==> src/rtl/loader_pkg.sv <==
// rtl/loader_pkg.sv - shared constants and FSM encodings for the UART program loader
package loader_pkg;

  localparam logic [31:0] BASE_ADDR_DEF = 32'h1C09_0000;
  localparam int          DATA_BITS     = 8;

  localparam logic [2:0] S_LEN  = 3'd0;
  localparam logic [2:0] S_DATA = 3'd1;
  localparam logic [2:0] S_CSUM = 3'd2;
  localparam logic [2:0] S_DONE = 3'd3;
  localparam logic [2:0] S_ERR  = 3'd4;

  localparam logic [1:0] RX_IDLE  = 2'd0;
  localparam logic [1:0] RX_START = 2'd1;
  localparam logic [1:0] RX_DATA  = 2'd2;
  localparam logic [1:0] RX_STOP  = 2'd3;

endpackage

==> src/rtl/uart_loader_rx.sv <==
// rtl/uart_loader_rx.sv - 8N1 receiver with 2-FF synchroniser and mid-bit sampling
module uart_rx
  import loader_pkg::*;
#(
  parameter int CLKS_PER_BIT = 868
) (
  input  logic       clk,
  input  logic       rst,
  input  logic       rx,
  output logic [7:0] rx_byte,
  output logic       rx_valid,
  output logic       frame_err
);

  localparam int             CW   = $clog2(CLKS_PER_BIT + 1);
  localparam logic [CW-1:0]  HALF = CW'(CLKS_PER_BIT / 2 - 1);
  localparam logic [CW-1:0]  FULL = CW'(CLKS_PER_BIT - 1);
  localparam logic [2:0]     LAST = 3'(DATA_BITS - 1);

  logic          sync1_q, sync2_q, prev_q;
  logic [1:0]    state_q;
  logic [CW-1:0] cnt_q;
  logic [2:0]    idx_q;
  logic [7:0]    shift_q;
  logic          valid_q, ferr_q;

  always_ff @(posedge clk or posedge rst) begin
    if (rst) begin
      sync1_q <= 1'b1;
      sync2_q <= 1'b1;
      prev_q  <= 1'b1;
      state_q <= RX_IDLE;
      cnt_q   <= '0;
      idx_q   <= '0;
      shift_q <= '0;
      valid_q <= 1'b0;
      ferr_q  <= 1'b0;
    end else begin
      sync1_q <= rx;
      sync2_q <= sync1_q;
      prev_q  <= sync2_q;
      valid_q <= 1'b0;
      ferr_q  <= 1'b0;
      case (state_q)
        RX_IDLE: begin
          // Edge rather than level, so a low stop bit cannot retrigger a start
          if (prev_q && !sync2_q) begin
            state_q <= RX_START;
            cnt_q   <= '0;
          end
        end
        RX_START: begin
          if (cnt_q == HALF) begin
            cnt_q   <= '0;
            idx_q   <= '0;
            state_q <= sync2_q ? RX_IDLE : RX_DATA;
          end else begin
            cnt_q <= cnt_q + 1'b1;
          end
        end
        RX_DATA: begin
          if (cnt_q == FULL) begin
            cnt_q   <= '0;
            shift_q <= {sync2_q, shift_q[7:1]};
            if (idx_q == LAST) state_q <= RX_STOP;
            else               idx_q   <= idx_q + 1'b1;
          end else begin
            cnt_q <= cnt_q + 1'b1;
          end
        end
        default: begin
          if (cnt_q == FULL) begin
            cnt_q   <= '0;
            valid_q <= sync2_q;
            ferr_q  <= !sync2_q;
            state_q <= RX_IDLE;
          end else begin
            cnt_q <= cnt_q + 1'b1;
          end
        end
      endcase
    end
  end

  assign rx_byte   = shift_q;
  assign rx_valid  = valid_q;
  assign frame_err = ferr_q;

endmodule

==> src/rtl/uart_loader.sv <==
// rtl/uart_loader.sv - boot loader: UART frame to 32-bit word writes; UART_LOADER_CHECKSUM_EN adds trailing checksum
module uart_loader
  import loader_pkg::*;
#(
  parameter int          CLKS_PER_BIT = 868,
  parameter logic [31:0] BASE_ADDR    = BASE_ADDR_DEF,
  parameter int          MAX_WORDS    = 16384
) (
  input  logic        clk,
  input  logic        rst,
  input  logic        rx,
  input  logic        reload,
  output logic [31:0] uart_data,
  output logic [31:0] uart_addr,
  output logic        uart_we,
  output logic        uart_done,
  output logic        load_err
);

`ifdef UART_LOADER_CHECKSUM_EN
  localparam logic [2:0] S_AFTER = S_CSUM;
`else
  localparam logic [2:0] S_AFTER = S_DONE;
`endif

  logic [7:0] rx_byte;
  logic       rx_valid, frame_err;

  uart_rx #(.CLKS_PER_BIT(CLKS_PER_BIT)) u_rx (
    .clk       (clk),
    .rst       (rst),
    .rx        (rx),
    .rx_byte   (rx_byte),
    .rx_valid  (rx_valid),
    .frame_err (frame_err)
  );

  logic [2:0]  state_q, state_d;
  logic [1:0]  bcnt_q, bcnt_d;
  logic [31:0] word_q, word_d;
  logic [31:0] n_q, n_d;
  logic [31:0] wcnt_q, wcnt_d;
  logic [31:0] data_q, data_d;
  logic [31:0] addr_q, addr_d;
  logic        we_q, we_d;
  logic [31:0] asm_word;
`ifdef UART_LOADER_CHECKSUM_EN
  logic [7:0]  csum_q, csum_d;
`endif

  assign asm_word = {rx_byte, word_q[23:0]};

  always_comb begin
    state_d = state_q;
    bcnt_d  = bcnt_q;
    word_d  = word_q;
    n_d     = n_q;
    wcnt_d  = wcnt_q;
    data_d  = data_q;
    addr_d  = addr_q;
    we_d    = 1'b0;
`ifdef UART_LOADER_CHECKSUM_EN
    csum_d  = csum_q;
`endif
    if (reload) begin
      state_d = S_LEN;
      bcnt_d  = '0;
      wcnt_d  = '0;
      addr_d  = BASE_ADDR - 32'd4;
`ifdef UART_LOADER_CHECKSUM_EN
      csum_d  = '0;
`endif
    end else begin
      case (state_q)
        S_LEN: begin
          if (frame_err) begin
            state_d = S_ERR;
          end else if (rx_valid) begin
            word_d[8*bcnt_q +: 8] = rx_byte;
            bcnt_d = bcnt_q + 2'd1;
            if (bcnt_q == 2'd3) begin
              n_d = asm_word;
              if (asm_word > 32'(MAX_WORDS)) state_d = S_ERR;
              else if (asm_word == 32'd0)    state_d = S_AFTER;
              else                           state_d = S_DATA;
            end
          end
        end
        S_DATA: begin
          // Completion is checked a cycle after the last strobe so done trails uart_we
          if (frame_err) begin
            state_d = S_ERR;
          end else if (wcnt_q == n_q) begin
            state_d = S_AFTER;
          end else if (rx_valid) begin
            word_d[8*bcnt_q +: 8] = rx_byte;
            bcnt_d = bcnt_q + 2'd1;
`ifdef UART_LOADER_CHECKSUM_EN
            csum_d = csum_q + rx_byte;
`endif
            if (bcnt_q == 2'd3) begin
              data_d = asm_word;
              addr_d = addr_q + 32'd4;
              we_d   = 1'b1;
              wcnt_d = wcnt_q + 32'd1;
            end
          end
        end
`ifdef UART_LOADER_CHECKSUM_EN
        S_CSUM: begin
          if (frame_err)     state_d = S_ERR;
          else if (rx_valid) state_d = (rx_byte == csum_q) ? S_DONE : S_ERR;
        end
`endif
        default: ;
      endcase
    end
  end

  always_ff @(posedge clk or posedge rst) begin
    if (rst) begin
      state_q <= S_LEN;
      bcnt_q  <= '0;
      word_q  <= '0;
      n_q     <= '0;
      wcnt_q  <= '0;
      data_q  <= '0;
      addr_q  <= BASE_ADDR - 32'd4;
      we_q    <= 1'b0;
`ifdef UART_LOADER_CHECKSUM_EN
      csum_q  <= '0;
`endif
    end else begin
      state_q <= state_d;
      bcnt_q  <= bcnt_d;
      word_q  <= word_d;
      n_q     <= n_d;
      wcnt_q  <= wcnt_d;
      data_q  <= data_d;
      addr_q  <= addr_d;
      we_q    <= we_d;
`ifdef UART_LOADER_CHECKSUM_EN
      csum_q  <= csum_d;
`endif
    end
  end

  assign uart_data = data_q;
  assign uart_addr = addr_q;
  assign uart_we   = we_q;
  assign uart_done = (state_q == S_DONE);
  assign load_err  = (state_q == S_ERR);

endmodule

==> config.mk <==
export PLATFORM = asap7
export DESIGN_NAME = uart_loader
export DESIGN_NICKNAME = d
export VERILOG_FILES = /design/src/rtl/loader_pkg.sv /design/src/rtl/uart_loader_rx.sv /design/src/rtl/uart_loader.sv
export SDC_FILE = /design/constraint.sdc
export NUM_CORES = 1
export LEC_CHECK = 0
export BUFFER_PORTS_ARGS = -buffer_cell BUFx2_ASAP7_75t_R
export CAP_MARGIN = 10
export CORE_MARGIN = 1
export CORE_UTILIZATION = 44
export CORNER = TC
export CTS_BUF_LIST = BUFx4_ASAP7_75t_R BUFx8_ASAP7_75t_R BUFx16f_ASAP7_75t_R
export CTS_CLUSTER_SIZE = 28
export DETAILED_ROUTE_END_ITERATION = 8
export SLEW_MARGIN = 20
export SYNTH_ARGS = -nofsm -noshare
export SYNTH_HDL_FRONTEND = slang
export SYNTH_SLANG_ARGS = --single-unit
export TNS_END_PERCENT = 10
==> constraint.sdc <==
# times in ps, capacitances in fF
create_clock -name clk -period 1365 [get_ports clk]
set_clock_uncertainty 5 [all_clocks]
set_input_delay 136.5 -clock clk [delete_from_list [all_inputs] [get_ports clk]]
set_output_delay 136.5 -clock clk [all_outputs]
set_load 2 [all_outputs]
; Word level (Yosys, flattened, before mapping)
; Index checks and enable logic that the tools add are counted.
; Widths: inputs -> output; s select.
[totals]
register_bits = 194
inputBits = 4
out_inout_bits = 67
[classes]
add_sub_neg = 6
n_lt_le_gt_ge = 1
eq_ne = 26
shift = 2
mux = 58
bitwise = 3
reduce_logical = 22
[ops]
columns = operator, n
row1 = $mux 32, 16
row2 = $pmux 32 s2, 1
row3 = $neg 5->34, 1
row4 = $shift 8x34->32 const A, 1
row5 = $shiftx 8x34->32, 1
row6 = $add 32x1->32 const B, 1
row7 = $add 32x3->32 const B, 1
row8 = $bwmux 32, 1
row9 = $eq 32x32->1, 1
row10 = $gt 32x15->1 const B, 1
row11 = $logic_not 32->1, 1
row12 = $mux 10, 3
row13 = $mux 3, 10
row14 = $mux 2, 12
row15 = $pmux 10 s2, 1
row16 = $reduce_and 5->1, 4
row17 = $ne 2x2->1 const B, 6
row18 = $pmux 3 s2, 2
row19 = $reduce_and 4->1, 3
row20 = $add 10x1->10 const B, 1
row21 = $eq 10x10->1 const B, 1
row22 = $eq 10x9->1 const B, 1
row23 = $mux 1, 10
row24 = $reduce_bool 2->1, 5
row25 = other kinds (22), 33

; Longest topological paths before layout
; Gate-level depths: netlist of the first run.
[logic_depth]
ltp_word = 8
mapped_depth = 9
mapped_depth_nobuf = 7

; Hierarchy
; From an unflattened synthesis of the first run, not the netlist that was laid out.
[unflattened]
cells_unflattened = 957
hier_area_um2 = 141.032
[by_module_without_submodules]
columns = mod, instances, cells_per_inst, area_each_um2
row1 = uart_loader, 1, 816, 120.066
row2 = uart_rx, 1, 141, 20.966

; Least setup slack after synthesis of the first run
; OpenSTA, ideal clock, no wires.
[synth_path]
path_kind = input -> register
from = in reload
to = reg data_q[0] (netlist: uart_data[0])
setup_ps = 18.9
arrival_ps = 380.0
required_time_ps = 1341.1
setup_slack_ps = 961.2
stages = 9
path_cell_list = BUFx2 INVx1 AND2x2 NAND2x1 AO31x2 INVx1 BUFx2 BUFx2 OA21x2
[synth_between]
elab_chain_cells = 2
[synth_lines]
columns = item, line_no
row1 = from (decl), uart_loader.sv:12  ; input logic reload,
row2 = $not 1->1 (no source line), n/a
row3 = $reduce_and 6->1 (no source line), n/a
row4 = to (signal assigned), uart_loader.sv:139  ; data_q <= data_d;
row5 = to (decl), uart_loader.sv:43  ; logic [31:0] data_q, data_d;
; No other way between the ends.
; A chain may end at the register's enable or synchronous reset.

; Worst setup path in the final report of the first run
[layout_path]
from = reg wcnt_q[14]
to = reg data_q[19] (netlist: uart_data[19])
[layout_between]
elab_chain_cells = 3
[layout_lines]
columns = item, line_no
row1 = from (decl), uart_loader.sv:42  ; logic [31:0] wcnt_q, wcnt_d;
row2 = from (signal assigned), uart_loader.sv:138  ; wcnt_q <= wcnt_d;
row3 = $eq 32x32->1, uart_loader.sv:93  ; end else if (wcnt_q == n_q) begin
row4 = $not 1->1 (no source line), n/a
row5 = $reduce_and 6->1 (no source line), n/a
; No other way between the ends.

==> results of run 1 <==
## through the flow
step           cell area [um2]  std cells  util [%]
2_1_floorplan              156       1183         -
3_3_place_gp               160       1324      48.5
3_5_place_dp               160       1324      48.5
4_1_cts                    168       1356      50.8
5_1_grt                    168       1358      51.0
6_report                   168       1358      51.0
## registers in the layout (all words and copies together) (netlist names)
register	count
bcnt_q	2
wcnt_q	32
word_q	24
uart_we	1
u_rx.rx_byte	8
uart_addr	30
u_rx.frame_err	1
uart_data	32
u_rx.idx_q	3
u_rx.cnt_q	10
n_q	32
u_rx.rx_valid	1
u_rx.state_q	2
u_rx.sync1_q	1
u_rx.sync2_q	1
u_rx.prev_q	1
state_q	3
## cell usage in the layout (no fill, tap or decap), types with 34 or more instances in the layout
cell type                count
TIEHIx1_ASAP7_75t_R        184
XOR2x2_ASAP7_75t_R          34
AOI21x1_ASAP7_75t_R         70
INVx1_ASAP7_75t_R          113
OR3x1_ASAP7_75t_R           48
OA21x2_ASAP7_75t_R          71
AO21x1_ASAP7_75t_R          42
DFFASRHQNx1_ASAP7_75t_R    184
AND3x1_ASAP7_75t_R          39
NAND2x1_ASAP7_75t_R         52
BUFx2_ASAP7_75t_R           68
AND2x2_ASAP7_75t_R          56
## cell families after synthesis
family	after synthesis	synth area share (%)
flops	184	47.3
other cells	2	0.0593
compound gates	253	19.7
buf+inv	181	6.72
simple gates	326	20.5
xor+xnor	53	5.76
## metal layers
| layer | part of all wire, % | vias up | wire length (um) | GRT usage [%] |
|---|---|---|---|---|
| M1 | - | 3639 | - | - |
| M2 | 42 | 5597 | 1230 | 21.4 |
| M3 | 50 | 437 | 1470 | 17.5 |
| M4 | 6.2 | 61 | 183 | 1.92 |
| M5 | 1.9 | 0 | 56 | 2.02 |
| M6 | 0 | 0 | 0 | 0 |
| M7 | 0 | - | 0 | 0 |
## cell type report
cell class	instances	share of cell area [%]
multi-input combinational	632	40.3
timing repair buffer	75	3.76
clock inverter	14	1.24
tap	134	2.32
sequential	184	41.4
inverter	115	3.03
clock buffer	18	3.17
tie	186	4.83
## worst max-delay path, stage by stage, from the launching register on
cell and delay (ps):
DFFASRHQNx1_ASAP7_75t_R 90, XNOR2x2_ASAP7_75t_R 40, AND4x1_ASAP7_75t_R 32, AND4x1_ASAP7_75t_R 46
AO31x2_ASAP7_75t_R 50, INVx3_ASAP7_75t_R 61, BUFx3_ASAP7_75t_R 78, NAND2x1_ASAP7_75t_R 28
OA21x2_ASAP7_75t_R 25
## worst paths after layout
| kind | endpoint | slack [ps] | cells past startpoint |
|---|---|---|---|
| max | uart_data[19] | 865 | 8 |
| min | u_rx.sync1_q | 23 | 1 |
| max reg2reg | uart_data[19] | 865 | 8 |
| min reg2reg | u_rx.sync2_q | 41 | 1 |
| max in group asynchronous | uart_addr[11] | 1103 | 5 |
| min in group asynchronous | u_rx.cnt_q[4] | 46 | 2 |
## where the power goes
group	internal [mW]	switching (mW)
Combinational	0.0206	0.0291
Sequential	0.120	0.00840
Clock	0.0907	0.0727
Total	0.231	0.110
==> results, run 1 <==
- The run finished with clean final reports.
- The half-perimeter wire length of the detailed placement result is 2010 um.
- The worst pin sits at a relative slew slack of 26.2%.
- The critical path launch point is wcnt_q[14].
- The synthesized design contains 184 register bits.
- Timing would allow up to 2000 MHz.
- The antenna diode count is 0.
- For this run, the detailed router's first-pass iteration total came to 4.
- The overall global routing resource usage is 8.76%.
- The top-area cell type share of the netlist area is 47.3%.
- The hold-fix buffer count after cts is 0.
- The tree built by TritonCTS fans out to 184 sinks.
- The area added between synthesis and finish is 14.2%.
- Buffers inserted during clock tree synthesis total 17.
- Along the worst path, the maximum fanout reaches 49.
- The category of the most critical setup path is flip-flop to flip-flop.
- 71 I/O pins were placed.
- In this run the clock root is driven by a BUFx4_ASAP7_75t_R.
- OpenSTA, run right after detailed placement, puts the worst setup slack at 765 ps.
- The worst supply voltage drop on vdd is 1100 uV.
- The netlist uses 36 different library cells.
- Once detail routing completed, the nets flagged for antenna violations numbered 0.
- Dividing the detail-routed wire length by the instance count gives 2.16 um.
- The net count of the finished layout is 1215.
- The source of the worst hold timing path is rx.
- In the routed layout, each cell is associated on average with a via count of 7.17.
- The starting utilization of the core area is 44.7%.
- Port buffering added 68 buffers.
- The critical path data arrival time is 583 ps.
- The synthesized area per cell is 0.148 um2.
- The final global-route overflow total is 0.
- The area occupied by multi-input gates is 67.8 um2.
- After detailed routing, the number of remaining DRC violations is 0.
- Data on the critical path is required at its endpoint by 1448 ps.
- For the pin with the worst max-slew slack, the measured transition is 236 ps.
- The total chip power is 342 uW.
- The register clock-pin slew on the reported worst setup and hold paths is 16 ps.
- The final layout contains routed wiring with a total length of 2930 um.
- Power spread over the standard cell area amounts to 2030 nW/um2.
- The async set-reset flop share out of synthesis is 100%.
- The wire length of the first global-routing pass is 4610 um.
- The sum of negative setup slack is 0 ps.
- Setup repair after global routing left no endpoint under its margin.
- The warning count from the yosys run is 1.
- The die is 20.3 um wide.
- Max-cap violations in this run came to 0.
- The congestion estimate from routability-driven global placement came to 0.561.
- The maximum number of pins on one net before global-route repair is 112.
- The total count of max-transition violations in the final report is 0.
- The register area is 69.8 um2.
- The die footprint is 413 um2.
- The worst slack on hold paths is 22.7 ps.
- The worst min-delay path class is input port to flip-flop.
- The H-tree depth is 4.
- The final number of hold-violating endpoints is 0.
- The time the worst path needs with I/O delays and setup is 500 ps.
- The startpoint identified for the worst register-to-register timing path is wcnt_q[14].
- The biggest area contributor in the post-synthesis netlist is DFFASRHQNx1_ASAP7_75t_R.
- Sorting the synthesized cells by area gives the leading types as DFFASRHQNx1_ASAP7_75t_R (47%), AOI21x1_ASAP7_75t_R (5.5%), OA21x2_ASAP7_75t_R (4.9%).
- The count of endpoints failing setup in the final report is 0.
- The share of cells above drive strength 1 is 26.8%.
- The core footprint is 330 um2.
- The slack of the critical path is 865 ps.
- The later pin in the worst-skew pair is clocked with a latency of 110 ps.
- The number of cells produced by synthesis is 999.
- In this run the deepest clock path goes through 2 buffers.
- The cell leakage power is 137 nW.
- The post-route fraction of the period consumed by the critical path is 36.6%.
- After synthesis the cells add up to 148 um2.
- The worst setup path is captured at a flip-flop.
- For this block, the initial DRC count from the detailed router was 253.
- By count the netlist is led by DFFASRHQNx1_ASAP7_75t_R (184), INVx1_ASAP7_75t_R (115), OA21x2_ASAP7_75t_R (71).
- DFFASRHQNx1_ASAP7_75t_R is the most common cell in the netlist.
- The sequential area share after synthesis is 47.3%.
- TritonCTS built the clock tree.
- The number of placement rows is 67.
- The worst setup path is launched from a flip-flop.
- For this block, the via count after detailed routing is 9734.
- The floorplan die height is 20.3 um.
- Among all flip-flop cells after synthesis, the most frequent one is DFFASRHQNx1_ASAP7_75t_R.
- The post-CTS resize count is 0.
- Fill cells in the final layout number 1723.
- The number of global-route vias before repair is 8670.
- The buffers inserted during post-CTS setup optimization is 0.
Note: power is estimated with default switching activity, not from simulation.
==> run 2, diff against run 1 <==
==> constraint.sdc (replaced) <==
# times in ps, capacitances in fF
create_clock -name clk -period 490 [get_ports clk]
set_clock_uncertainty 5 [all_clocks]
set_input_delay 49 -clock clk [delete_from_list [all_inputs] [get_ports clk]]
set_output_delay 49 -clock clk [all_outputs]
set_load 2 [all_outputs]
==> results, run 2 (synthesized netlist as in run 1, its figures left out) <==
- The run finished with clean final reports.
- The sum of negative setup slack is 0 ps (unchanged).
- The critical path capture point type is a flip-flop.
- The number of I/O port buffers is 68 (unchanged).
- The switching power summed over all nets came to 302 uW (+170%).
- The largest fanout on the critical path is 37 (-24%).
- The internal cell power is 647 uW (+180%).
- The worst min-delay path class is input port to asynchronous set/reset pin.
- The time the worst path needs with I/O delays and setup is 447 ps (-52.8 ps).
- The worst slack on hold paths is 4.33 ps (-18.4 ps).
- The register clock-pin slew on the reported worst setup and hold paths came to 18 ps (about the same).
- The worst slew margin relative to its limit came to 32.3% (+6.2 points).
- The number of detailed-route iterations in the first pass is 3 (-1).
- The half-perimeter wire length of the detailed placement result came to 2070 um (+2.7%).
- The total power density per cell area is 5610 nW/um2 (+180%).
- The final cell count without fillers is 1376 (+1.3%).
- The overall global routing resource usage is 8.94% (+0.18 points).
- In the layout the commonest cells are DFFASRHQNx1_ASAP7_75t_R (184), TIEHIx1_ASAP7_75t_R (184), INVx1_ASAP7_75t_R (113), BUFx2_ASAP7_75t_R (77), OA21x2_ASAP7_75t_R (71).
- The post-layout net count is 1233 (+1.5%).
- The weighted congestion reported at the end of routability-driven placement came to 0.556 (-0.84%).
- The count of placed standard cells including taps is 1335 (+0.83%).
- The number of global-route vias before repair was 8909 (+2.8%).
- The post-detailed-route via-to-cell ratio is 7.21 (+0.54%).
- The final number of hold-violating endpoints came to 0 (unchanged).
- Setup repair after global routing left no endpoint under its margin.
- The DRC violations left is 0 (unchanged).
- The max-capacitance violation count was 0 (unchanged).
- The category of the most critical setup path is flip-flop to flip-flop.
- The type of origin of the critical path is a flip-flop.
- The data required time at the worst endpoint is 573 ps (-876 ps).
- The starting utilization of the core area came to 44.7% (unchanged).
- The largest buffer count on any clock path is 2 (unchanged).
- The worst slack at placement is 57.0 ps (-708 ps).
- The upper clock frequency limit is 2240 MHz (+12%).
- The maximum number of pins on one net before global-route repair was 98 (-13%).
- The total chip power is 949 uW (+180%).
- The die width was 20.3 um (unchanged).
- The clock insertion delay at the later pin of the skew report is 114 ps (+4 ps).
- The total count of max-transition violations in the final report came to 0 (unchanged).
- The worst supply voltage drop on vdd is 2940 uV (+170%).
- The sequential power share is 37.7% (about the same).
- The via total after detailed routing is 9916 (+1.9%).
- The slack of the critical path came to 42.8 ps (-822 ps).
- The share of cells above drive strength 1 is 27.9% (+1.1 points).
- The final global-route overflow total was 0 (unchanged).
- The switching share of power is 31.8% (-0.49 points).
- The antenna diode count is 0 (unchanged).
- The share of power burned in the clock network is 47.6% (-0.2 points).
- The combinational fraction of design power is 14.7% (about the same).
- The area added between synthesis and finish is 14.5%.
- The die footprint came to 413 um2 (unchanged).
- The critical path data arrival time is 530 ps (-53 ps).
- The sum of routed wire length over all layers came to 2990 um (+1.9%).
- TritonCTS built the clock tree.
- The number of sinks handled by clock tree synthesis is 184 (unchanged).
- The core footprint is 330 um2 (unchanged).
- The average wire per standard cell is 2.17 um (+0.61%).
- The cell leakage power is 138 nW (+1.2%).
- The number of placement rows is 67 (unchanged).
- The violation count after the first detailed-route iteration was 250 (-1.2%).
- The number of nets with antenna violations after routing is 0 (unchanged).
- The H-tree depth came to 4 (unchanged).
- The post-CTS resize count is 0 (unchanged).
- The number of fillers in the final layout is 1765 (+2.4%).
- The wire length of the first global-routing pass is 4690 um (+1.7%).
- The measured slew at the worst slew-check pin is 217 ps (-19.7 ps).
- The number of buffers created by CTS is 17 (unchanged).
- The clock tree root buffer cell is BUFx4_ASAP7_75t_R.
- The post-route fraction of the period consumed by the critical path is 91.3% (+55 points).
- The number of primary I/O pins is 71 (unchanged).
- The count of endpoints failing setup in the final report is 0 (unchanged).
- The floorplan die height is 20.3 um (unchanged).
==> run 2: cell count changes in the layout (fill, tap and decap cells not counted), sizes merged <==
cell,change
CKINVDC,-2
BUF,+19
INV,+1
==> run 2: worst paths after layout <==
| kind | slack, ps | end | depth (start not counted) | start |
|---|---|---|---|---|
| setup / recovery | 43 | uart_data[5] | 8 | state_q[2] |
| hold / removal | 4 | uart_addr[23] | 4 | rst |
| setup reg to reg | 43 | uart_data[5] | 8 | state_q[2] |
| hold reg to reg | 41 | u_rx.sync2_q | 1 | u_rx.sync1_q |
| max in group asynchronous | 301 | wcnt_q[3] | 5 | rst |
| min in group clk | 18 | u_rx.sync1_q | 6 | rx |
==> run 2: repair_timing <==
item	in CTS	in global routing
setup buffers	0	0
endpoints found under the hold margin	90	0
hold buffers	9	0
==> run 2: power groups by stage <==
stage | combinational [mW] | clock [mW] | sequential, mW
4_1_cts | 0.139 | 0.457 | 0.358
5_1_grt | 0.147 | 0.471 | 0.359
2_1_floorplan | 0.132 | 0 | 0.358
3_3_place_gp | 0.137 | 0 | 0.365
6_report | 0.139 | 0.452 | 0.358
3_5_place_dp | 0.138 | 0 | 0.365
==> run 2: routing by layer <==
metal  global-route usage [%]  wire length [um]
M2                       21.5              1210
M7                          0                 0
M5                       2.13                70
M3                       18.0              1500
M6                          0                 0
M4                       2.12               206
==> run 2: area by class of cell <==
| class | count | area, um2 | share of cell area, % |
|---|---|---|---|
| Clock buffer | 19 | 5.51 | 3.26 |
| Tie cell | 186 | 8.14 | 4.81 |
| Inverter | 115 | 5.12 | 3.03 |
| Tap cell | 134 | 3.91 | 2.31 |
| Sequential cell | 184 | 69.8 | 41.3 |
| Multi-Input combinational cell | 632 | 67.8 | 40.1 |
| Timing Repair Buffer | 93 | 7.36 | 4.36 |
| Clock inverter | 13 | 1.39 | 0.820 |
==> run 2: per-stage QoR <==
| step | cell area (um2) | utilization [%] |
|---|---|---|
| 3_3_place_gp | 161 | 48.9 |
| 5_1_grt | 169 | 51.2 |
| 3_5_place_dp | 161 | 48.9 |
| 6_report | 169 | 51.2 |
| 2_1_floorplan | 156 | - |
| 4_1_cts | 169 | 51.2 |
==> run 2: worst max-delay path: stages (launching register included) <==
cell	delay, ps
DFFASRHQNx1_ASAP7_75t_R	75
NAND2x1_ASAP7_75t_R	48
NOR3x1_ASAP7_75t_R	43
NAND2x1_ASAP7_75t_R	25
AO31x2_ASAP7_75t_R	54
INVx3_ASAP7_75t_R	60
BUFx6f_ASAP7_75t_R	48
NAND2x1_ASAP7_75t_R	16
OA21x2_ASAP7_75t_R	23
==> run 3, diff against run 2 <==
--- a/config.mk
+++ b/config.mk
@@ -8,7 +8,7 @@
 export BUFFER_PORTS_ARGS = -buffer_cell BUFx2_ASAP7_75t_R
 export CAP_MARGIN = 10
 export CORE_MARGIN = 1
-export CORE_UTILIZATION = 44
+export CORE_UTILIZATION = 45
 export CORNER = TC
 export CTS_BUF_LIST = BUFx4_ASAP7_75t_R BUFx8_ASAP7_75t_R BUFx16f_ASAP7_75t_R
 export CTS_CLUSTER_SIZE = 28
@@ -16,5 +16,7 @@
 export SLEW_MARGIN = 20
 export SYNTH_ARGS = -nofsm -noshare
 export SYNTH_HDL_FRONTEND = slang
+export SYNTH_HIERARCHICAL = 1
+export SYNTH_MINIMUM_KEEP_SIZE = 0
 export SYNTH_SLANG_ARGS = --single-unit
 export TNS_END_PERCENT = 10
==> results, run 3 <==
- The share of the core filled with cells in the final layout is 52.5% (+1.4 points).
- The register area is 69.8 um2 (unchanged).
- The measured slew at the worst slew-check pin is 231 ps (+14.2 ps).
- Sorting the synthesized cells by area gives the leading types as DFFASRHQNx1_ASAP7_75t_R (49%), OA21x2_ASAP7_75t_R (8.1%), NAND2x1_ASAP7_75t_R (4.7%).
- The number of distinct library cells after synthesis is 39 (+8.3%).
- The most used flip-flop cell after synthesis is DFFASRHQNx1_ASAP7_75t_R.
- The cell with the most instances after synthesis is DFFASRHQNx1_ASAP7_75t_R.
- The max-capacitance violation count is 0 (unchanged).
- Routed signal wires occupy layers up through M5.
- The slowest stage of the critical path is the DFFASRHQNx1_ASAP7_75t_R cell.
- The antenna diode count is 0 (unchanged).
- The wire length of the first global-routing pass is 4500 um (-4.0%).
- The clock tree root buffer cell is BUFx4_ASAP7_75t_R.
- The die width is 19.7 um (-3.0%).
- The sum of negative setup slack is 0 ps (unchanged).
- The critical path capture point type is a flip-flop.
- The data required time at the worst endpoint came to 572 ps (about the same).
- The sequential area share after synthesis is 49.5% (+2.2 points).
- The async set-reset flop share out of synthesis is 100% (unchanged).
- The post-layout net count was 1205 (-2.3%).
- The post-route fraction of the period consumed by the critical path is 89.0% (-2.3 points).
- The critical path starts at wcnt_q[13].
- The number of nets with antenna violations after routing is 0 (unchanged).
- The wire length on M4 is 211 um (+2.4%).
- The time the worst path needs with I/O delays and setup is 436 ps (-11.3 ps).
- The critical path data arrival time came to 518 ps (-12 ps).
- The final number of hold-violating endpoints was 0 (unchanged).
- In the synthesized netlist, the cells that appear most often are DFFASRHQNx1_ASAP7_75t_R (184), INVx1_ASAP7_75t_R (130), OA21x2_ASAP7_75t_R (112).
- The length of routed wiring on M2 was 1230 um (+2.0%).
- The upper clock frequency limit came to 2290 MHz (+2.6%).
- The worst min-delay path class is input port to asynchronous set/reset pin.
- The average wire per standard cell was 2.15 um (-1.2%).
- The total standard cell area after synthesis was 141 um2 (-4.4%).
- The count of placed standard cells including taps came to 1302 (-2.5%).
- The starting utilization of the core area was 45.5% (+0.81 points).
- The register clock-pin slew on the reported worst setup and hold paths is 16 ps (-2 ps).
- The warning count from the yosys run is 33 (+32).
- The clock insertion delay at the later pin of the skew report came to 110 ps (-4 ps).
- The DRC violations left is 0 (unchanged).
- The post-synthesis sequential element count is 184 (unchanged).
- The die footprint is 388 um2 (-5.9%).
- The share of cells above drive strength 1 is 27.9% (+0.066 points).
- The hold-fix buffer count after cts is 9 (unchanged).
- The synthesized area per cell is 0.147 um2 (-0.24%).
- The sum of routed wire length over all layers is 2880 um (-3.5%).
- The core footprint is 310 um2 (-6.1%).
- The clock tree from TritonCTS is built.
- The floorplan die height is 19.7 um (-3.0%).
- The top-area cell type share of the netlist area came to 49.5% (+2.2 points).
- The H-tree depth is 4 (unchanged).
- The number of placement rows was 65 (-3.0%).
- Setup repair after global routing left no endpoint under its margin.
- The post-detailed-route via-to-cell ratio is 7.04 (-2.4%).
- The maximum number of pins on one net before global-route repair was 81 (-17%).
- The half-perimeter wire length of the detailed placement result came to 1980 um (-4.4%).
- The number of detailed-route iterations in the first pass came to 4 (+1).
- The count of endpoints failing setup in the final report is 0 (unchanged).
- The area growth from synthesis to layout is 15.5%.
- The type of origin of the critical path is a flip-flop.
- The category of the most critical setup path is flip-flop to flip-flop.
- The maximum single-stage delay on the critical path was 83 ps (+8 ps).
- The M3 layer wire length in the routed design is 1380 um (-8.3%).
- The number of I/O port buffers is 68 (unchanged).
- The top cell types in the final layout, fill and taps aside, are DFFASRHQNx1_ASAP7_75t_R (184), TIEHIx1_ASAP7_75t_R (184), INVx1_ASAP7_75t_R (128), OA21x2_ASAP7_75t_R (112), BUFx2_ASAP7_75t_R (78).
- The worst supply voltage drop on vdd is 3400 uV (+16%).
- The violation count after the first detailed-route iteration is 184 (-26%).
- The total count of max-transition violations in the final report is 0 (unchanged).
- The final cell count without fillers is 1344 (-2.3%).
- The number of buffers created by CTS is 17 (unchanged).
- The weighted congestion reported at the end of routability-driven placement came to 0.581 (+4.5%).
- The worst slew margin relative to its limit is 27.9% (-4.4 points).
- The overall global routing resource usage is 9.18% (+0.23 points).
- The post-CTS resize count is 0 (unchanged).
- The via total after detailed routing is 9457 (-4.6%).
- The largest buffer count on any clock path is 2 (unchanged).
- The number of sinks handled by clock tree synthesis came to 184 (unchanged).
- The final global-route overflow total is 0 (unchanged).
- The signal on the critical path passes through XOR2x2 > OR4x1 > OR5x1 > OR3x1 > OAI21x1 > BUFx6f > OR5x1 > OA211x2.
- The total power density per cell area is 5690 nW/um2 (+1.4%).
- The total chip power is 927 uW (-2.3%).
- The area occupied by multi-input gates was 61.5 um2 (-9.4%).
- The number of primary I/O pins was 71 (unchanged).
- Among the stages of the critical path, the cell type that occurs most often is OR5x1_ASAP7_75t_R.
- The buffers inserted during post-CTS setup optimization is 0 (unchanged).
- The number of global-route vias before repair is 8481 (-4.8%).
- The cell leakage power is 119 nW (-14%).
- The number of fillers in the final layout came to 1667 (-5.6%).
- The dominant cell type by area after synthesis is DFFASRHQNx1_ASAP7_75t_R.
- The startpoint of the most critical register-to-register path is wcnt_q[13].
- The largest fanout on the critical path is 32 (-14%).
- The number of cells produced by synthesis is 957 (-4.2%).
- The flow ran to the end, and the final reports show no timing, DRC or antenna violations.
-- run 3: cell count changes after synthesis, moves of 14 or more --
cell and change:
AOI21x1_ASAP7_75t_R -56, INVx1_ASAP7_75t_R +15, OR4x1_ASAP7_75t_R +14, OAI21x1_ASAP7_75t_R +17, OR3x1_ASAP7_75t_R +17, XOR2x2_ASAP7_75t_R -17, OA21x2_ASAP7_75t_R +41, NAND2x1_ASAP7_75t_R +24
BUFx2_ASAP7_75t_R -22, AND2x2_ASAP7_75t_R -40
-- run 3: final timing paths --
kind | end | slack, ps | depth (start not counted)
worst max register to register | uart_addr[17] | 54 | 8
max in group asynchronous | n_q[12] | 309 | 5
worst min-delay path | u_rx/cnt_q[1] | 11 | 4
worst min register to register | u_rx/sync2_q | 42 | 1
min in group clk | wcnt_q[7] | 18 | 5
worst max-delay path | uart_addr[17] | 54 | 8
-- run 3: metrics by stage --
step           hold slack (ps)  area [um2]  setup slack, ps
6_report                  10.6         163             54.1
5_1_grt                   10.2         163             43.2
2_1_floorplan             33.6         149             77.3
4_1_cts                 0.0704         163             57.0
3_5_place_dp              42.7         155             61.1
3_3_place_gp              41.9         155             64.0
-- run 3: metal layers --
metal / global-route usage (%) / up-vias
M3: 17.3 / 426
M4: 2.23 / 66
M7: 0 / -
M2: 23.5 / 5432
M6: 0 / 0
M5: 2.07 / 0
M1: - / 3533
-- run 3: report_power, final --
part	internal, mW	switching [mW]
combinational	0.0539	0.0747
sequential	0.329	0.0202
clock	0.252	0.197
total	0.636	0.292
-- run 3: logic make-up after synthesis --
logic type,synth area share (%)
flops,49.5
xor+xnor,4.44
other cells,0.0930
buf+inv,6.87
compound gates,18.7
simple gates,20.4
-- run 3: critical path: cells and delay by family, from the launching register on --
family | cells | cell delay [ps]
XOR/XNOR | 1 | 40
buffers and inverters | 1 | 35
AND/OR/NAND/NOR | 4 | 178
AO/OA/AOI/OAI | 2 | 59
flip-flops | 1 | 83
-- run 3: final cells by class --
cell class              instances  share of cell area [%]
tie cells                     186                    5.00
flip-flops and latches        184                    42.8
clock inverters                13                   0.860
inverters                     131                    3.56
multi-input cells             590                    37.7
repair buffers                 91                    4.33
clock buffers                  19                    3.34
well taps                     130                    2.33
